`src/rtl/bank_stream_reader.sv`:
```
// bank_stream_reader: walks an SRAM address range and returns the words
// as a valid/ready stream with a last marker.
// Ports: start/base_addr/length request, busy/done status,
//        mem_rd_en/mem_addr/mem_rdata SRAM read port,
//        out_valid/out_ready/out_data/out_last output stream.
module bank_stream_reader #(
  parameter int DATA_W     = 128,
  parameter int ADDR_W     = 7,
  parameter int LAT        = 1,
  parameter int FIFO_DEPTH = 4
) (
  input  logic              vsi_clk,
  input  logic              vsi_reset_n,
  input  logic              start,
  input  logic [ADDR_W-1:0] base_addr,
  input  logic [ADDR_W:0]   length,
  output logic              busy,
  output logic              done,
  output logic              mem_rd_en,
  output logic [ADDR_W-1:0] mem_addr,
  input  logic [DATA_W-1:0] mem_rdata,
  output logic              out_valid,
  input  logic              out_ready,
  output logic [DATA_W-1:0] out_data,
  output logic              out_last
);

  localparam int PW = $clog2(FIFO_DEPTH);
  localparam int CW = PW + 2;
  localparam logic [ADDR_W:0] ONE = 1;

  typedef enum logic [1:0] {
    IDLE,
    ISSUE,
    DRAIN,
    FIN
  } stateE;

  stateE state;
  stateE stateNext;

  logic [ADDR_W-1:0] addr;
  logic [ADDR_W-1:0] issueAddr;
  logic [ADDR_W:0]   remaining;
  logic [ADDR_W:0]   issueLeft;
  logic [ADDR_W:0]   wordsLeft;
  logic [LAT-1:0]    pipe;
  logic [DATA_W:0]   fifoMem [FIFO_DEPTH];
  logic [DATA_W:0]   head;
  logic [PW-1:0]     wrPtr;
  logic [PW-1:0]     rdPtr;
  logic [CW-1:0]     fifoCount;
  logic [CW-1:0]     used;
  logic              accept;
  logic              issue;
  logic              push;
  logic              pop;
  logic              headLast;

  assign head      = fifoMem[rdPtr];
  assign headLast  = head[DATA_W];
  assign out_valid = fifoCount != '0;
  // Gate the head so outputs read 0 whenever the FIFO is empty.
  assign out_data  = out_valid ? head[DATA_W-1:0] : '0;
  assign out_last  = out_valid & headLast;
  assign pop       = out_valid & out_ready;
  assign push      = pipe[LAT-1];

  assign issueAddr = accept ? base_addr : addr;
  assign issueLeft = accept ? length : remaining;

  // Slots already claimed: buffered words plus reads still in flight
  // (the registered enable stage and the latency shift register).
  always_comb begin
    used = fifoCount + CW'(mem_rd_en);
    for (int i = 0; i < LAT; i++) begin
      used = used + CW'(pipe[i]);
    end
  end

  // The first read goes out on the accepting edge, so the pipeline
  // starts one cycle earlier and a 1-word burst skips ISSUE.
  always_comb begin
    stateNext = state;
    accept    = 1'b0;
    issue     = 1'b0;
    busy      = 1'b1;
    done      = 1'b0;
    unique case (state)
      IDLE: begin
        busy = 1'b0;
        if (start) begin
          accept = 1'b1;
          if (length == '0) begin
            stateNext = FIN;
          end else begin
            issue     = 1'b1;
            stateNext = (length == ONE) ? DRAIN : ISSUE;
          end
        end
      end
      ISSUE: begin
        if (used < CW'(FIFO_DEPTH)) begin
          issue = 1'b1;
          if (remaining == ONE) begin
            stateNext = DRAIN;
          end
        end
      end
      DRAIN: begin
        if (pop && headLast) begin
          stateNext = FIN;
        end
      end
      FIN: begin
        done      = 1'b1;
        stateNext = IDLE;
      end
    endcase
  end

  always_ff @(posedge vsi_clk or negedge vsi_reset_n) begin
    if (!vsi_reset_n) begin
      state <= IDLE;
    end else begin
      state <= stateNext;
    end
  end

  always_ff @(posedge vsi_clk or negedge vsi_reset_n) begin
    if (!vsi_reset_n) begin
      mem_rd_en <= 1'b0;
      mem_addr  <= '0;
      addr      <= '0;
      remaining <= '0;
      wordsLeft <= '0;
      pipe      <= '0;
      wrPtr     <= '0;
      rdPtr     <= '0;
      fifoCount <= '0;
    end else begin
      mem_rd_en <= issue;
      if (issue) begin
        mem_addr  <= issueAddr;
        addr      <= issueAddr + ADDR_W'(1);
        remaining <= issueLeft - ONE;
      end
      if (accept) begin
        wordsLeft <= length;
      end else if (push) begin
        wordsLeft <= wordsLeft - ONE;
      end
      pipe[0] <= mem_rd_en;
      for (int i = 1; i < LAT; i++) begin
        pipe[i] <= pipe[i-1];
      end
      if (push) begin
        wrPtr <= wrPtr + PW'(1);
      end
      if (pop) begin
        rdPtr <= rdPtr + PW'(1);
      end
      fifoCount <= fifoCount + CW'(push) - CW'(pop);
    end
  end

  // Storage needs no reset: entries are only read once counted valid.
  always_ff @(posedge vsi_clk) begin
    if (push) begin
      fifoMem[wrPtr] <= {wordsLeft == ONE, mem_rdata};
    end
  end

endmodule

```
`config.mk`:
```
export PLATFORM = ihp-sg13g2
export DESIGN_NAME = bank_stream_reader
export DESIGN_NICKNAME = d
export VERILOG_FILES = /design/src/rtl/bank_stream_reader.sv
export SDC_FILE = /design/constraint.sdc
export NUM_CORES = 1
export LEC_CHECK = 0
export BUFFER_PORTS_ARGS = -buffer_cell sg13g2_buf_2
export CAP_MARGIN = 10
export CORE_MARGIN = 25
export CORE_UTILIZATION = 48
export DETAILED_ROUTE_END_ITERATION = 10
export PLACE_DENSITY_LB_ADDON = 0.15
export SETUP_SLACK_MARGIN = 0.1
export SYNTH_ARGS = -nofsm -noshare
export SYNTH_HDL_FRONTEND = slang
export SYNTH_SLANG_ARGS = --single-unit
```
`constraint.sdc`:
```
create_clock -name vsi_clk -period 2.75 [get_ports vsi_clk]
set_input_delay 0.1375 -clock vsi_clk [delete_from_list [all_inputs] [get_ports vsi_clk]]
set_output_delay 0.1375 -clock vsi_clk [all_outputs]
set_load 0.005 [all_outputs]
```
==> results of run 1 <==
[repair_timing]
action | CTS | global route
hold buffers | 136 | 3
endpoints found under the hold margin | 509 | 4
setup buffers | 0 | 0
setup endpoints to repair | 0 | 0
[worst paths after layout]
| path | endpoint | startpoint | slack (ns) | cells past startpoint |
|---|---|---|---|---|
| worst max-delay path | out_data[9] | rdPtr[0] | 0.67 | 6 |
| worst min-delay path | fifoMem[3][10] | mem_rdata[10] | 0.05 | 2 |
| worst max register to register | fifoMem[0][120] | pipe | 0.77 | 7 |
| worst min register to register | pipe | mem_rd_en | 0.26 | 0 |
| max in group asynchronous | wordsLeft[1] | vsi_reset_n | 1.81 | 4 |
| min in group asynchronous | addr[5] | vsi_reset_n | 0.41 | 2 |
[sequential cells by signal, indices dropped and copies added (netlist names)]
signal     flops
fifoMem      516
remaining      8
wordsLeft      8
addr           7
mem_addr       7
fifoCount      4
rdPtr          2
state          2
wrPtr          2
mem_rd_en      1
pipe           1
[cell type report]
class / count / share of cell area (%)
Clock buffer: 97 / 7.38
Clock inverter: 1 / 0.0122
Inverter: 18 / 0.213
Multi-Input combinational cell: 1007 / 29.6
Sequential cell: 558 / 45.9
Tie cell: 516 / 6.28
Timing Repair Buffer: 616 / 10.6
[logic make-up (layout without fill, tap and decap cells)]
| group | count (synthesis) | in the layout | share of synthesized area [%] |
|---|---|---|---|
| AOI/OAI and AO/OA | 87 | 87 | 1.79 |
| xor gates and xnor gates | 18 | 18 | 0.558 |
| buffers and inverters | 167 | 732 | 3.89 |
| DFF | 558 | 558 | 58.4 |
| muxes | 643 | 643 | 30.4 |
| other | 1 | 516 | 0.0155 |
| and+or+nand+nor | 259 | 259 | 4.96 |
[cell usage in the layout (no fill, tap or decap), types with 6 or more instances in the layout]
master	n
a21oi_1	24
nand3_1	14
a22oi_1	9
buf_16	97
nor3_1	10
xnor2_1	11
a21o_1	6
inv_1	17
xor2_1	7
nand2_1	34
mux2_1	514
buf_2	304
tiehi	516
nor2_1	22
buf_1	168
dfrbpq_1	558
mux4_1	129
o21ai_1	46
nand2b_1	6
nand4_1	7
nor2b_1	8
and2_1	140
dlygate4sd3_1	139
[worst max-delay path, stage by stage (launching register included)]
cell      delay, ns
dfrbpq_1       0.34
buf_4          0.22
buf_1          0.22
buf_1          0.33
mux4_1         0.31
and2_1         0.09
buf_2          0.09
[where the power goes]
part	switching (mW)	internal [mW]
logic	4.44	7.20
clock network	2.48	5.12
registers	1.45	16.6
[metrics by stage]
stage               instance area, um^2  std cells
floorplan                         50600       2248
global placement                  52900       2576
detailed placement                52900       2576
CTS                               59600       2810
global route                      59600       2813
finish                            59600       2813
[metal layers]
metal   wire length, um  vias to the layer above
Metal4              667                        0
Metal2            44700                     7125
Metal1                -                     8491
Metal3            41600                      103
Metal5                0                        -
==> impl_metrics.json, run 1 <==
{
  "multi_input_area_um2": 17700,
  "cts_max_path_buffers": 3,
  "rsz0062_at_grt": "false",
  "hpwl_um": 66000,
  "use_metal4_pct": 0.0415,
  "setup_tns_ns": 0,
  "required_ns": 2.61,
  "synth_cells": 1733,
  "path_clk_slew_ns": 0.03,
  "wl_per_cell_um": 30.9,
  "synthTopCellsByCount": "558 x dfrbpq_1, 514 x mux2_1, 140 x and2_1, 129 x mux4_1, 54 x buf_1",
  "peakVddDrop_mv": 8.67,
  "gr-usage-metal3_pct": 15.0,
  "final_util_pct": 61.7,
  "yosysTopAreaCell": "dfrbpq_1",
  "synth_warnings": 1,
  "grt_pass1_vias": 18000,
  "cp.arrival_ns": 1.95,
  "numCtsBuffers": 87,
  "htree_levels": 4,
  "fin_crit_ns": 2.08,
  "pre_cts_slack_ns": 0.750,
  "grt_pass1_wl_um": 133000,
  "vias_per_cell": 5.59,
  "relSlewSlack_pct": 78.7,
  "max_freq_mhz": 480,
  "powerDensity_nw_per_um2": 626,
  "start_util_pct": 48.5,
  "rows": 82,
  "setup_ws_ns": 0.667,
  "status": "complete, but fails checks",
  "gp_congestion": 0.544,
  "path_class": "register to primary output",
  "fp.dieH_um": 362,
  "max_cap_violations": 0,
  "power_mw": 37.3,
  "n_antenna_cell": 0,
  "cts_tree": "done",
  "netlist_area_um2": 46800,
  "dr.first_iter.drc_count": 679,
  "yosys_register_bits": 558,
  "synthDominantCellAreaShare_pct": 58.4,
  "hold_path_class": "primary input to register",
  "root_buffer": "buf_16",
  "insertion_delay_ns": 0.34,
  "num_vias": 15700,
  "n_fill_cell": 4498,
  "post-synth-top-count-cell": "dfrbpq_1",
  "hold-worst-slack_ns": 0.0501,
  "avgSynthCellArea_um2": 27.0,
  "drcViolationCount": 0,
  "track_usage_pct": 8.61,
  "timing.critical_path.from_type": "register",
  "synth_flop_cell": "dfrbpq_1",
  "end_kind": "primary output",
  "clock-sinks": 558,
  "busiest_layer": "Metal2",
  "nNetsFinal": 2951,
  "ys_seq_area_share_pct": 58.4,
  "tapCellCount": 0,
  "worst_pin_slew_ns": 0.534,
  "layout-drive-gt1-share_pct": 14.8,
  "synthToLayoutAreaGrowth_pct": 27.3,
  "cts_resized": 0,
  "synth_cell_types": 38,
  "hold_viol_final": 0,
  "core_region_area_um2": 96600,
  "setup_viol": 0,
  "finalCritPeriodShare_pct": 75.7,
  "totalWireLength_um": 87000,
  "antenna_found_initial": 0,
  "final-max-slew-violation-count": 0,
  "detail-route-antenna-nets": 0,
  "p_leak_nw": 2800,
  "violations": "fanout limit",
  "drv_fanout": 1,
  "portBuffers": 286,
  "die_area_um2": 131000,
  "finClkSkew_ns": 0.00778,
  "globalRoute.totalOverflow": 0,
  "grt_util_metal2_pct": 19.9,
  "regArea_um2": 27300,
  "io-pin-count": 287,
  "synth.top_cells.by_area": "dfrbpq_1 58%, mux2_1 20%, mux4_1 10%",
  "grt_start_max_net_pins": 17,
  "dr.pass1.iters": 4,
  "fp.dieW_um": 362,
  "cp_max_fo": 8
}
Power figures use the tool's default switching activity.
==> run 2, diff against run 1 <==
--- a/config.mk
+++ b/config.mk
@@ -5,6 +5,7 @@
 export SDC_FILE = /design/constraint.sdc
 export NUM_CORES = 1
 export LEC_CHECK = 0
+export ABC_AREA = 1
 export BUFFER_PORTS_ARGS = -buffer_cell sg13g2_buf_2
 export CAP_MARGIN = 10
 export CORE_MARGIN = 25
==> constraint.sdc (replaced) <==
create_clock -name vsi_clk -period 1.9 [get_ports vsi_clk]
set_input_delay 0.095 -clock vsi_clk [delete_from_list [all_inputs] [get_ports vsi_clk]]
set_output_delay 0.095 -clock vsi_clk [all_outputs]
set_load 0.005 [all_outputs]
==> run 2 against run 1 <==
Effect of this change: the run still ends with fanout limit unresolved; area after synthesis up 2.8%; core utilization up 1.1 points; sequential share of layout area shrank 1.9 points; synthesized cell count grew 79%; critical path type unchanged; via count grew 44%; highest routed layer unchanged.
==> impl_metrics.json, run 2 <==
{
  "cp-startpoint": "fifoCount[2]",
  "relSlewSlack_pct": 81.1,
  "final_cells": 4279,
  "crit_slowest_cell": "dfrbpq_1",
  "timing.critical_path.from_type": "register",
  "totalWireLength_um": 98900,
  "reg.largest.list": "fifoMem: 516 flops, remaining: 8 flops, wordsLeft: 8 flops",
  "dr.first_iter.drc_count": 1073,
  "required_ns": 1.80,
  "dr.pass1.iters": 4,
  "portBuffers": 286,
  "slowest_delay_ns": 0.20,
  "cts_max_path_buffers": 3,
  "final_common_cell": "dfrbpq_1",
  "fp.dieH_um": 367,
  "drcViolationCount": 0,
  "netlist_area_um2": 48100,
  "antenna_found_initial": 0,
  "end_kind": "primary output",
  "nNetsFinal": 4417,
  "io-pin-count": 287,
  "gp_congestion": 0.520,
  "ys_seq_area_share_pct": 56.8,
  "synthToLayoutAreaGrowth_pct": 29.2,
  "rsz0062_at_grt": "false",
  "detail-route-antenna-nets": 0,
  "num_vias": 22700,
  "final_cell_area_um2": 62200,
  "r2r_start": "state[0]",
  "synth_cells": 3107,
  "tapCellCount": 0,
  "powerDensity_nw_per_um2": 821,
  "avgSynthCellArea_um2": 15.5,
  "setup_tns_ns": 0,
  "hold_viol_final": 0,
  "die_area_um2": 134000,
  "synth_cell_types": 30,
  "min_from": "mem_rdata[75]",
  "largest_reg_flops": 516,
  "layout_common_cells": "557 x dfrbpq_1, 542 x a21oi_1, 516 x tiehi, 414 x o21ai_1, 337 x buf_2",
  "max_freq_mhz": 610,
  "cts_setup_buffers": 0,
  "core_region_area_um2": 99100,
  "fp.dieW_um": 367,
  "finClkSkew_ns": 0.0105,
  "synthTopCellsByCount": "558 x dfrbpq_1, 542 x a21oi_1, 414 x o21ai_1, 300 x nand2_1, 297 x inv_1",
  "cts_tree": "done",
  "n_antenna_cell": 0,
  "setup_viol": 0,
  "track_usage_pct": 9.50,
  "violations": "fanout limit",
  "htree_levels": 4,
  "insertion_delay_ns": 0.34,
  "fin_crit_ns": 1.64,
  "synth_warnings": 1,
  "critical_path.most_common_cell": "buf_2",
  "place_inst": 4052,
  "synth_flop_cell": "dfrbpq_1",
  "worst_pin_slew_ns": 0.473,
  "cp_max_fo": 8,
  "clock-sinks": 558,
  "final-max-slew-violation-count": 0,
  "max_cap_violations": 0,
  "numCtsBuffers": 87,
  "place_area_um2": 55600,
  "layout-drive-gt1-share_pct": 10.8,
  "vias_per_cell": 5.30,
  "root_buffer": "buf_16",
  "grt_start_max_net_pins": 17,
  "path_class": "register to primary output",
  "rows": 83,
  "synth.top_cells.by_area": "dfrbpq_1 57%, a21oi_1 10%, o21ai_1 7.8%",
  "grt_pass1_wl_um": 154000,
  "p_leak_nw": 2700,
  "grt_pass1_vias": 23600,
  "wl_per_cell_um": 23.1,
  "path_clk_slew_ns": 0.02,
  "crit_chain": "nor2_1 -> nor2b_2 -> buf_4 -> buf_1 -> buf_2 -> a21oi_1 -> buf_2",
  "peakVddDrop_mv": 54.3,
  "drv_fanout": 1,
  "globalRoute.totalOverflow": 0,
  "post-synth-top-count-cell": "dfrbpq_1",
  "cp.arrival_ns": 1.54,
  "finalCritPeriodShare_pct": 86.3,
  "synthDominantCellAreaShare_pct": 56.8,
  "hold_path_class": "primary input to register",
  "yosys_register_bits": 558,
  "yosysTopAreaCell": "dfrbpq_1",
  "top_register": "fifoMem",
  "status": "complete, but fails checks",
  "hpwl_um": 76000,
  "start_util_pct": 48.6
}
[run 2: what timing repair did]
action,CTS,global route
setup endpoints to repair,62,83
resized for setup,10,22
hold buffers,129,0
endpoints found under the hold margin,447,0
[run 2: cell families after synthesis]
logic type / count (synthesis) / share of synthesized area, %
xor gates and xnor gates: 18 / 0.543
buffers and inverters: 534 / 7.12
and+or+nand+nor: 1031 / 17.3
other: 1 / 0.0151
DFF: 558 / 56.8
muxes: 1 / 0.0377
AOI/OAI and AO/OA: 964 / 18.2
[run 2: area by class of cell]
cell class | instances | area (um^2)
timing repair buffer | 795 | 7730
tie | 516 | 3740
inverter | 298 | 1630
fill | 5146 | 36900
clock buffer | 97 | 4400
multi-input combinational | 2014 | 17400
sequential | 558 | 27300
clock inverter | 1 | 7.26
[run 2: report_power, final]
part           switching (mW)  internal, mW
clock network            3.60          7.41
logic                    8.50          6.62
registers                1.74          23.2
total                    13.8          37.3
[run 2: worst paths after layout]
path | to | slack, ns | cells after the start
setup / recovery | out_data[10] | 0.26 | 7
hold / removal | fifoMem[3][75] | 0.04 | 3
hold reg to reg | pipe | 0.21 | 0
max in group asynchronous | rdPtr[1] | 1.02 | 4
setup reg to reg | addr[6] | 0.30 | 11
min in group asynchronous | remaining[5] | 0.35 | 2
[run 2: layer usage]
metal   track usage, %  vias to the layer above  wire length, um
Metal5               0                        -                0
Metal4          0.0409                        0             1360
Metal3            15.7                      246            44400
Metal2            23.0                    10100            53200
Metal1               -                    12400                -
[run 2: through the flow]
stage,hold WS (ns),utilization [%],setup slack (ns),power [mW]
2_1_floorplan,0.192,-,0.588,33.8
3_3_place_gp,0.210,56.2,0.404,39.7
3_5_place_dp,0.206,56.2,0.332,40.0
4_1_cts,0.000832,62.7,0.107,51.4
5_1_grt,0.00498,62.8,0.105,54.1
6_report,0.0437,62.8,0.261,51.1
[run 2: worst max-delay path: cells and delay by family, from the launching register on]
family                 cells  cell delay, ns
AOI/OAI and AO/OA          1            0.09
buffers and inverters      4            0.62
and+or+nand+nor            2            0.30
DFF                        1            0.20
